`config.mk`:
```
export PLATFORM = ihp-sg13g2
export DESIGN_NAME = irq_dispatch
export DESIGN_NICKNAME = d
export VERILOG_FILES = /design/src/rtl/irq_pkg.sv /design/src/rtl/irq_sync.sv /design/src/rtl/irq_dispatch.sv
export SDC_FILE = /design/constraint.sdc
export NUM_CORES = 1
export LEC_CHECK = 0
export BUFFER_PORTS_ARGS = -buffer_cell sg13g2_buf_4
export CORE_AREA = 18 18 81 84
export CTS_BUF_LIST = sg13g2_buf_8
export DETAILED_ROUTE_END_ITERATION = 8
export DIE_AREA = 0 0 99 102
export PLACE_DENSITY = 0.4
export SYNTH_ARGS = -nofsm -noshare
export SYNTH_HDL_FRONTEND = slang
export SYNTH_SLANG_ARGS = --single-unit
```
`constraint.sdc`:
```
create_clock -name clk -period 1.01 [get_ports clk]
set_input_delay 0.1515 -clock clk [delete_from_list [all_inputs] [get_ports clk]]
set_output_delay 0.1515 -clock clk [all_outputs]
set_load 0.01 [all_outputs]
```
`src/rtl/irq_pkg.sv`:
```
// Shared types and constants for the interrupt dispatcher.
package irq_pkg;

  typedef enum logic [1:0] {
    IDLE = 2'd0,
    PEND = 2'd1,
    SERV = 2'd2
  } irq_state_e;

  localparam int WIDTH_OUT_DEF   = 3;
  localparam int SYNC_STAGES_DEF = 2;
  localparam int SYNC_STAGES_MIN = 2;
  localparam int SYNC_STAGES_MAX = 4;

endpackage

```
`src/rtl/irq_sync.sv`:
```
// N-stage multi-bit synchronizer with asynchronous reset to a fixed value.
module irq_sync #(
  parameter int           W       = 4,
  parameter int           STAGES  = 2,
  parameter logic [W-1:0] RST_VAL = '1
) (
  input  logic         clk,
  input  logic         rst_bar,
  input  logic [W-1:0] d,
  output logic [W-1:0] q
);

  logic [W-1:0] sync_p [STAGES];

  always_ff @(posedge clk or negedge rst_bar) begin
    if (!rst_bar) begin
      for (int i = 0; i < STAGES; i++) sync_p[i] <= RST_VAL;
    end else begin
      sync_p[0] <= d;
      for (int i = 1; i < STAGES; i++) sync_p[i] <= sync_p[i-1];
    end
  end

  assign q = sync_p[STAGES-1];

endmodule

```
`src/rtl/irq_dispatch.sv`:
```
// Interrupt dispatcher behind an active-low 8-to-3 priority encoder: sync, latch, req/ack, in-service tracking.
// Optional glitch filter (two matching synchronized samples) enabled by defining IRQ_FILTER_EN.
module irq_dispatch
  import irq_pkg::*;
#(
  parameter int WIDTH_OUT   = WIDTH_OUT_DEF,
  parameter int SYNC_STAGES = SYNC_STAGES_DEF
) (
  input  logic                 clk,
  input  logic                 rst_bar,
  input  logic                 GS_bar,
  input  logic [WIDTH_OUT-1:0] Y_bar,
  input  logic                 int_ack,
  input  logic                 int_done,
  output logic                 int_req,
  output logic [WIDTH_OUT-1:0] int_vec,
  output logic                 in_service
);

  localparam int BUS_W  = WIDTH_OUT + 1;
  localparam int SYNC_N = (SYNC_STAGES < SYNC_STAGES_MIN) ? SYNC_STAGES_MIN :
                          (SYNC_STAGES > SYNC_STAGES_MAX) ? SYNC_STAGES_MAX : SYNC_STAGES;

  logic [BUS_W-1:0]     sync_bus;
  logic                 valid_s;
  logic [WIDTH_OUT-1:0] code_s;
  logic                 accept;

  irq_sync #(
    .W      (BUS_W),
    .STAGES (SYNC_N),
    .RST_VAL({BUS_W{1'b1}})
  ) u_sync (
    .clk    (clk),
    .rst_bar(rst_bar),
    .d      ({GS_bar, Y_bar}),
    .q      (sync_bus)
  );

  assign valid_s = ~sync_bus[WIDTH_OUT];
  assign code_s  = ~sync_bus[WIDTH_OUT-1:0];

`ifdef IRQ_FILTER_EN
  // Previous synchronized sample; equality with an active sample implies both were active.
  logic [BUS_W-1:0] sync_prev_p;

  always_ff @(posedge clk or negedge rst_bar) begin
    if (!rst_bar) sync_prev_p <= '1;
    else          sync_prev_p <= sync_bus;
  end

  assign accept = valid_s && (sync_prev_p == sync_bus);
`else
  assign accept = valid_s;
`endif

  irq_state_e state, state_nxt;
  logic       load_vec;
  logic       cooldown;

  always_ff @(posedge clk or negedge rst_bar) begin
    if (!rst_bar) begin
      state    <= IDLE;
      int_vec  <= '0;
      cooldown <= 1'b0;
    end else begin
      state    <= state_nxt;
      // Forces one extra IDLE cycle after service so a held request is not re-latched at once.
      cooldown <= (state == SERV) && int_done;
      if (load_vec) int_vec <= code_s;
    end
  end

  always_comb begin
    state_nxt = state;
    load_vec  = 1'b0;
    case (state)
      IDLE: begin
        if (accept && !cooldown) begin
          state_nxt = PEND;
          load_vec  = 1'b1;
        end
      end
      PEND: begin
        // Acknowledge beats a same-cycle higher-priority replacement.
        if (int_ack) state_nxt = SERV;
        else if (accept && (code_s > int_vec)) load_vec = 1'b1;
      end
      SERV: begin
        if (int_done) state_nxt = IDLE;
      end
      default: state_nxt = IDLE;
    endcase
  end

  always_comb begin
    int_req    = 1'b0;
    in_service = 1'b0;
    case (state)
      PEND:    int_req    = 1'b1;
      SERV:    in_service = 1'b1;
      default: ;
    endcase
  end

endmodule

```
==> summary.md, run 1 <==
| Metric | Value |
|---|---|
| Status | `completed` |
| CTS buffer count | `3` |
| Htree depth | `1` |
| Peak supply drop | `6320 uV` |
| Max cap viols | `0` |
| Synthesized area | `947 um^2` |
| First-iteration detailed-routing DRC count | `22` |
| Initial Utilization | `23.6%` |
| Slew margin rel. | `90.5%` |
| Internal reg-to-reg setup slack | `0.15 ns` |
| Yosys reg bits | `14` |
| Share of cells above drive strength 1 | `33.3%` |
| Worst Path Required | `1.02 ns` |
| # port buffers | `12` |
| Vias | `302` |
| Endpoints failing setup | `0` |
| Vert. Die Dim | `102 um` |
| Antenna-violating nets left | `0` |
| Post-CTS sizing | `0` |
| Worst-Margin Slew | `0.239 ns` |
| PD cells | `1350 nW/um^2` |
| Worst clock skew | `0.00181 ns` |
| Cells after Synth | `41` |
| Filler cell count | `263` |
| Sink Count | `14` |
| Total gr overflow | `0` |
| Fmax | `1.17 GHz` |
| Non-filler cells, final | `57` |
| CTS tree | `done` |
| Syn_nets | `49` |
| Post-CTS Setup Inserts | `0` |
| Synth cell types | `14` |
| DR WL Metal3 | `517 um` |
| Tcrit/Tclk final | `84.7%` |
| Pre-Repair DR Iteration Count | `2` |
| CTS hold repair buffers | `0` |
| Area leader, netlist | `dfrbpq_1` |
| Reg2reg end | `int_vec[0]$_DFFE_PN0P_` |
| Leak Pwr | `184 nW` |
| Yosys top cell area share | `72.4%` |
| Final nets | `67` |
| Metal2 wire length | `688 um` |
| Pin count of the biggest net entering global routing | `9` |
| Initial antenna violation count | `0` |
| Die Span X | `99 um` |
| Final WS setup | `0.155 ns` |
| Die area | `10,100 um^2` |
| Worst setup path end | `int_vec[0]$_DFFE_PN0P_` |
| Reg2reg path depth | `5` |
| Util after Layout | `30.0%` |
| Vias in the first global route | `339` |
| R2R Path Start | `int_vec[1]$_DFFE_PN0P_` |
| Worst slack, placed | `0.184 ns` |
| Top cells by area in the synthesized netlist | `dfrbpq_1, inv_1, mux2_1, nor2b_1, nor4_2` |
| Max stage delay on crit path | `0.20 ns` |
| DR WL/cell | `21.3 um` |
| Dpl hpwl | `944 um` |
| Critical Path Start | `int_vec[1]$_DFFE_PN0P_` |
| Worst-Skew Late Latency | `0.13 ns` |
| Crit path launch type | `flop` |
| Worst Setup Path Type | `flop to flop` |
| Clk buf depth | `2` |
| Routed vias/inst | `5.30` |
| Row cnt | `17` |
| Mean Syn Cell Area | `23.1 um^2` |
| Global-route wire length before repair | `2310 um` |
| Seq/Total Area, Yosys | `72.4%` |
| Clock tree root driver cell | `buf_8` |
| CP cell instances | `inv_1, o21ai_1, nand2_1, a21oi_2, mux2_1` |
| Metal4 WL post-DR | `8 um` |
| Final hold viol count | `0` |
| TNS Setup | `0 ns` |
| Well tap count | `0` |
| Synth Warn # | `1` |
| Clock slew at reported path FFs | `0.03 ns` |
| Inserted Diodes | `0` |
| # IOs | `13` |
| WL final | `1210 um` |
| Setup crit end kind | `flop` |
| Post-layout minimum cycle time | `0.855 ns` |
| Area grow syn2layout | `26.8%` |
| RSZ-0062 raised after global routing | `no` |
| Gpl congestion | `0.455` |
| Drt drc | `0` |
| Pins over their fanout limit | `0` |
| Type of the worst min-delay path | `primary input to flop` |
| Placed cell count | `54` |
| Total GRT Usage | `2.24%` |
| Slowest CP cell | `dfrbpq_1` |
| Core footprint | `4010 um^2` |
| Arrival time at the worst endpoint | `0.86 ns` |
| Fin. max-slew vios | `0` |
| Crit Path Max Fanout | `3` |
[synth_stat cells]
cell type  instances
a22oi_1            2
o21ai_1            1
mux2_1             3
nor2_1             1
and2_1             1
nor4_2             1
nor4_1             1
nor2b_1            3
nand2_1            1
nand2b_2           1
a21oi_2            1
dfrbpq_1          14
or2_1              1
inv_1             10
[worst min-delay path by stage]
stage	from	end	slack, ns	depth (start not counted)
2_1_floorplan	u_sync.sync_p[4]$_DFF_PN1_	u_sync.q[0]$_DFF_PN1_	0.18	0
3_3_place_gp	u_sync.sync_p[4]$_DFF_PN1_	u_sync.q[0]$_DFF_PN1_	0.18	0
3_5_place_dp	u_sync.sync_p[7]$_DFF_PN1_	u_sync.q[3]$_DFF_PN1_	0.18	0
4_1_cts	Y_bar[1]	u_sync.sync_p[5]$_DFF_PN1_	0.14	2
5_1_grt	Y_bar[2]	u_sync.sync_p[6]$_DFF_PN1_	0.14	2
6_report	GS_bar	u_sync.sync_p[7]$_DFF_PN1_	0.14	2
[layer usage]
layer	GRT usage (%)	share of wire (%)
Metal3	3.42	43
Metal4	0	0.66
Metal2	5.78	57
Metal5	0	0
[final cells by class]
type                    count  area, um^2  area share, %
inverters                  10        54.4           4.53
multi-input cells          17         207           17.2
repair buffers             13         183           15.3
clock buffers               3        70.8           5.89
flip-flops and latches     14         686           57.1
[report_power, final]
group / switching, mW / internal, mW
Combinational: 0.133 / 0.210
Sequential: 0.0502 / 0.897
Clock: 0.114 / 0.219
Total: 0.297 / 1.33
[stage by stage]
step | cell area, um^2 | total power [mW] | hold slack (ns)
global route | 1200 | 1.73 | 0.135
CTS | 1200 | 1.65 | 0.138
finish | 1200 | 1.62 | 0.143
floorplan | 947 | 1.13 | 0.184
global placement | 1130 | 1.30 | 0.185
detailed placement | 1130 | 1.30 | 0.184
[flip-flops by register name (all words and copies together) (netlist names)]
name and cells:
cooldown 1, int_vec 3, state 2, u_sync.q 4, u_sync.sync_p 4
[logic make-up (layout without fill, tap and decap cells)]
| kind of cell | count (synthesis) | in the layout | share of synthesized area [%] |
|---|---|---|---|
| flip-flops | 14 | 14 | 72.4 |
| multiplexers | 3 | 3 | 5.75 |
| buffers and inverters | 10 | 26 | 5.75 |
| AO/OA/AOI/OAI | 4 | 4 | 4.78 |
| AND/OR/NAND/NOR | 10 | 10 | 11.3 |
[cell usage in the layout (no fill, tap or decap)]
master / instances
nor2_1: 1
nor4_1: 1
buf_8: 3
nor4_2: 1
nand2_1: 1
a22oi_1: 2
dfrbpq_1: 14
nor2b_1: 3
mux2_1: 3
buf_4: 12
buf_2: 1
o21ai_1: 1
nand2b_2: 1
a21oi_2: 1
or2_1: 1
inv_1: 10
and2_1: 1
[worst max-delay path: cells and delay by family (launching register included)]
| kind | cells | cell delay (ns) |
|---|---|---|
| DFF | 1 | 0.20 |
| buffers and inverters | 1 | 0.05 |
| muxes | 1 | 0.18 |
| and+or+nand+nor | 1 | 0.09 |
| AOI/OAI and AO/OA | 2 | 0.22 |
Note: power is estimated with default switching activity, not from simulation.
==> inputs of run 2 (changes only) <==
Settings changed: ABC_AREA from default to 1, PLACE_DENSITY 0.4 to 0.41.
Clock period 1.01 ns to 0.9 ns, I/O delays scaled along.
==> summary.md, run 2 <==
| Metric | Value |
|---|---|
| Status | `completed` |
| Initial antenna violation count | `0` |
| Initial Utilization | `25.2%` |
| Endpoints failing setup | `0` |
| WL final | `1320 um` |
| Pre-Repair DR Iteration Count | `3` |
| Global-route wire length before repair | `2210 um` |
| Final nets | `83` |
| Slowest CP cell | `dfrbpq_1` |
| # IOs | `13` |
| TNS Setup | `0 ns` |
| # port buffers | `12` |
| Crit Path Max Fanout | `4` |
| Worst Path Required | `0.91 ns` |
| Drt drc | `0` |
| Worst clock skew | `0.000544 ns` |
| Post-synth top cells | `dfrbpq_1, nand2_1, inv_1, nor2_1, nand2_2` |
| Gpl congestion | `0.469` |
| First-iteration detailed-routing DRC count | `14` |
| Worst-Margin Slew | `0.114 ns` |
| Area grow syn2layout | `25.9%` |
| Leak Pwr | `178 nW` |
| Antenna-violating nets left | `0` |
| Worst-Skew Late Latency | `0.13 ns` |
| Cells after Synth | `56` |
| Hold-critical path depth | `2` |
| Well tap count | `0` |
| Tcrit/Tclk final | `89.5%` |
| Max cap viols | `0` |
| CP bufs+invs | `1` |
| Slew margin rel. | `95.5%` |
| Crit path launch type | `flop` |
| Die area | `10,100 um^2` |
| Core footprint | `4010 um^2` |
| Hold path endpoint | `u_sync.sync_p[5]$_DFF_PN1_` |
| Clock tree root driver cell | `buf_8` |
| Sink Count | `14` |
| Vias in the first global route | `377` |
| Design area | `1270 um^2` |
| RSZ-0062 raised after global routing | `no` |
| Design Power | `1.82 mW` |
| Yosys reg bits | `14` |
| PD cells | `1430 nW/um^2` |
| Non-filler cells, final | `73` |
| Fin. max-slew vios | `0` |
| Placed Instance Area | `1200 um^2` |
| Synth Warn # | `1` |
| Hold_ws | `0.125 ns` |
| Most used DFF post-synth | `dfrbpq_1` |
| Worst path most repeated cell | `nand2_2` |
| Share of cells above drive strength 1 | `32.9%` |
| Seq/Total Area, Yosys | `68.0%` |
| Row cnt | `17` |
| Reg2reg path depth | `8` |
| Type of the worst min-delay path | `primary input to flop` |
| DR WL/cell | `18.0 um` |
| Top cells by area in the synthesized netlist | `dfrbpq_1, nand2_1, inv_1, nand2_2, nor2_1` |
| Total gr overflow | `0` |
| Post-CTS Setup Inserts | `0` |
| Vias | `354` |
| Vert. Die Dim | `102 um` |
| Yosys top cell area share | `68.0%` |
| Routed vias/inst | `4.85` |
| R2R Path Start | `state[0]$_DFFE_PN0P_` |
| Syn_nets | `64` |
| Pin count of the biggest net entering global routing | `9` |
| Commonest cells after routing, fill and taps aside | `dfrbpq_1, nand2_1, buf_4, inv_1, nor2_1` |
| Worst Setup Path Type | `flop to flop` |
| Die Span X | `99 um` |
| Critical path's top delay family | `simple AND/OR/NAND/NOR gates` |
| Total GRT Usage | `2.10%` |
| Final hold viol count | `0` |
| Worst slack, placed | `0.107 ns` |
| Pins over their fanout limit | `0` |
| Internal reg-to-reg setup slack | `0.09 ns` |
| Most common cell after layout, fill and taps aside | `dfrbpq_1` |
| Max stage delay on crit path | `0.22 ns` |
| CTS buffer count | `3` |
| Dpl hpwl | `1060 um` |
| Peak supply drop | `9990 uV` |
| Htree depth | `1` |
| Setup crit end kind | `flop` |
| Post-layout minimum cycle time | `0.806 ns` |
| Inserted Diodes | `0` |
| CTS hold repair buffers | `0` |
| CP cell instances | `inv_4, nor2_2, nand2_2, nor2_2, nand2_2, nand2_2, nand2_1, nand2_1` |
| Fmax | `1.24 GHz` |
| Synth cell types | `12` |
| Clock slew at reported path FFs | `0.03 ns` |
| Arrival time at the worst endpoint | `0.82 ns` |
| Origin of the worst min-delay path | `Y_bar[1]` |
| Mean Syn Cell Area | `18.0 um^2` |
| Most common cell in the netlist | `dfrbpq_1` |
| Final WS setup | `0.0943 ns` |
| Clk buf depth | `2` |
| CTS tree | `done` |
| Area leader, netlist | `dfrbpq_1` |
| Synthesized area | `1010 um^2` |
| Post-CTS sizing | `0` |
| Util after Layout | `31.7%` |
| Reg2reg end | `int_vec[1]$_DFFE_PN0P_` |
| Placed cell count | `70` |
-- run 2: changes by cell type in the layout (fill, tap and decap cells not counted), sizes merged, moves of 2 or more --
cell / change
inv: +3
mux2: -3
nor2b: -3
nor2: +6
nand3: +3
nand2: +15
nor4: -2
a22oi: -2
-- run 2: how the worst max path moves through the flow --
stage,start,to,slack (ns),cells after the start
floorplan,state[0]$_DFFE_PN0P_,int_vec[1]$_DFFE_PN0P_,0.15,8
global placement,state[0]$_DFFE_PN0P_,int_vec[2]$_DFFE_PN0P_,0.11,8
detailed placement,state[0]$_DFFE_PN0P_,int_vec[2]$_DFFE_PN0P_,0.11,8
CTS,state[0]$_DFFE_PN0P_,int_vec[0]$_DFFE_PN0P_,0.1,8
global route,state[0]$_DFFE_PN0P_,int_vec[1]$_DFFE_PN0P_,0.04,8
finish,state[0]$_DFFE_PN0P_,int_vec[1]$_DFFE_PN0P_,0.09,8
-- run 2: kinds of logic after synthesis --
family | Yosys count | share of synthesized area, %
compound gates | 1 | 0.899
buf+inv | 13 | 7.73
simple gates | 28 | 23.4
flops | 14 | 68.0
-- run 2: final cells by class --
class | count | area [um^2]
clock buffer | 3 | 70.8
fill | 269 | 2740
inverter | 13 | 78.0
multi-input combinational | 29 | 245
sequential | 14 | 686
timing repair buffer | 14 | 191
-- run 2: routing by layer --
layer	vias to the layer above	share of wire [%]	routed length (um)	global-route usage, %
Metal1	212	-	-	-
Metal2	142	58	758	5.45
Metal3	0	42	557	3.16
Metal4	0	0	0	0
Metal5	-	0	0	0
-- run 2: worst register-to-register path, delay by kind of cell (launching register included) --
family	cells	stage delay (ns)
AND/OR/NAND/NOR	7	0.43
buffers and inverters	1	0.04
flip-flops	1	0.22
-- run 2: power breakdown --
group / internal [mW] / total, mW / switching, mW
registers: 1.00 / 1.07 / 0.0638
clock network: 0.246 / 0.383 / 0.136
logic: 0.193 / 0.371 / 0.178
total: 1.44 / 1.82 / 0.378
==> inputs of run 3 (changes only) <==
Settings changed: ABC_AREA 1 to default, PLACE_DENSITY 0.41 to 0.4.
==> summary.md, run 3 (synthesized netlist as in run 1, its figures left out) <==
| Metric | Value |
|---|---|
| Status | `completed` |
| Global-route wire length before repair | `2130 um` |
| Final hold viol count | `0` |
| Worst Setup Path Type | `flop to flop` |
| Type of the worst min-delay path | `primary input to flop` |
| RSZ-0062 raised after global routing | `no` |
| Worst-Margin Slew | `0.235 ns` |
| Most common cell after layout, fill and taps aside | `dfrbpq_1` |
| Max cap viols | `0` |
| Clock power frac | `20.5%` |
| Sink Count | `14` |
| CTS buffer count | `3` |
| Area grow syn2layout | `27.0%` |
| DR WL Metal3 | `560 um` |
| CP bufs+invs | `0` |
| TNS Setup | `0 ns` |
| Core footprint | `4010 um^2` |
| Well tap count | `0` |
| Die area | `10,100 um^2` |
| Endpoints failing setup | `0` |
| Drt drc | `0` |
| Worst-Skew Late Latency | `0.13 ns` |
| Slew margin rel. | `90.6%` |
| Final nets | `67` |
| DR WL/cell | `21.1 um` |
| WL final | `1200 um` |
| Fmax | `1.21 GHz` |
| Critical path's top delay family | `simple AND/OR/NAND/NOR gates` |
| Worst clock skew | `0.00158 ns` |
| Metal2 wire length | `641 um` |
| Setup crit end kind | `flop` |
| Vias in the first global route | `328` |
| P_int | `1.49 mW` |
| # port buffers | `12` |
| Dpl hpwl | `966 um` |
| Switch Pwr | `326 uW` |
| Routed vias/inst | `4.96` |
| Inserted Diodes | `0` |
| Clock tree root driver cell | `buf_8` |
| Pin count of the biggest net entering global routing | `9` |
| Row cnt | `17` |
| CP cell instances | `nand2b_2, nor4_2, a21oi_2, mux2_1` |
| Design Power | `1.82 mW` |
| Multi-input logic area | `207 um^2` |
| Vias | `283` |
| Clk buf depth | `2` |
| Crit path launch type | `flop` |
| Antenna-violating nets left | `0` |
| Total gr overflow | `0` |
| Slowest CP cell | `dfrbpq_1` |
| Vert. Die Dim | `102 um` |
| Crit Path Max Fanout | `3` |
| Post-layout minimum cycle time | `0.824 ns` |
| Top Layer Used | `Metal3` |
| Leak Pwr | `183 nW` |
| Clock slew at reported path FFs | `0.03 ns` |
| Initial Utilization | `23.6%` |
| Fin. max-slew vios | `0` |
| Share of cells above drive strength 1 | `35.1%` |
| Htree depth | `1` |
| Total GRT Usage | `2.08%` |
| Initial antenna violation count | `0` |
| Gpl congestion | `0.455` |
| Commonest cells after routing, fill and taps aside | `dfrbpq_1, buf_4, inv_1` |
| # IOs | `13` |
| Peak supply drop | `6170 uV` |
| CTS hold repair buffers | `0` |
| Sequential Power Share | `58.8%` |
| Post-CTS Setup Inserts | `0` |
| PD cells | `1510 nW/um^2` |
| Die Span X | `99 um` |
| Pre-Repair DR Iteration Count | `3` |
| CTS tree | `done` |
| Worst Path Required | `0.91 ns` |
| Metal4 WL post-DR | `0 um` |
| First-iteration detailed-routing DRC count | `12` |
| Switch share | `17.9%` |
| Tcrit/Tclk final | `91.5%` |
| Max stage delay on crit path | `0.18 ns` |
| Filler cell count | `263` |
| Arrival time at the worst endpoint | `0.83 ns` |
| Pins over their fanout limit | `0` |
| Storage element area | `688 um^2` |
| Logic pwr share | `20.8%` |
[run 3: changes by cell type in the layout (fill, tap and decap cells not counted), moves of 3 or more]
cell | previous run | this run
nand2_1 | 12 | 1
mux2_1 | 0 | 3
nor2_1 | 5 | 1
nand2_2 | 4 | 0
nor2b_1 | 0 | 3
nand3_1 | 3 | 0
[run 3: area by class of cell]
class	count	area share [%]
Clock buffer	3	5.88
Inverter	10	4.52
Multi-Input combinational cell	17	17.2
Timing Repair Buffer	13	15.2
Sequential cell	14	57.2
[run 3: per-stage QoR]
step / utilization [%] / cells / hold slack, ns / instance area [um^2] / worst slack [ns]
floorplan: - / 41 / 0.184 / 947 / 0.113
global placement: 28.2 / 54 / 0.185 / 1130 / 0.0759
detailed placement: 28.2 / 54 / 0.184 / 1130 / 0.0814
CTS: 30.0 / 57 / 0.122 / 1200 / 0.0689
global route: 30.0 / 57 / 0.120 / 1200 / 0.00547
finish: 30.0 / 57 / 0.126 / 1200 / 0.0763
[run 3: power by group through the flow]
stage | registers, mW | clock network, mW | logic (mW)
after floorplan | 1.07 | 0 | 0.202
after global placement | 1.07 | 0 | 0.391
after detailed placement | 1.08 | 0 | 0.387
after CTS | 1.07 | 0.388 | 0.388
after global routing | 1.09 | 0.415 | 0.424
final | 1.07 | 0.373 | 0.378
[run 3: per-layer routing]
| metal | global-route usage (%) | vias up |
|---|---|---|
| Metal5 | 0 | - |
| Metal4 | 0 | 0 |
| Metal3 | 3.57 | 0 |
| Metal2 | 4.84 | 108 |
| Metal1 | - | 175 |
[run 3: repair_timing]
item                                    CTS  global route
endpoints found under the setup margin    0             2
resized for setup                         0             1
endpoints found under the hold margin     0             0
[run 3: worst paths after layout]
path	startpoint	cells after the start	slack, ns	to
max in group asynchronous	rst_bar	2	0.49	u_sync.q[2]$_DFF_PN1_
worst min register to register	u_sync.sync_p[7]$_DFF_PN1_	0	0.19	u_sync.q[3]$_DFF_PN1_
worst max register to register	state[1]$_DFFE_PN0P_	4	0.08	int_vec[2]$_DFFE_PN0P_
worst max-delay path	state[1]$_DFFE_PN0P_	4	0.08	int_vec[2]$_DFFE_PN0P_
worst min-delay path	GS_bar	2	0.13	u_sync.sync_p[7]$_DFF_PN1_
min in group asynchronous	rst_bar	1	0.22	cooldown$_DFF_PN0_
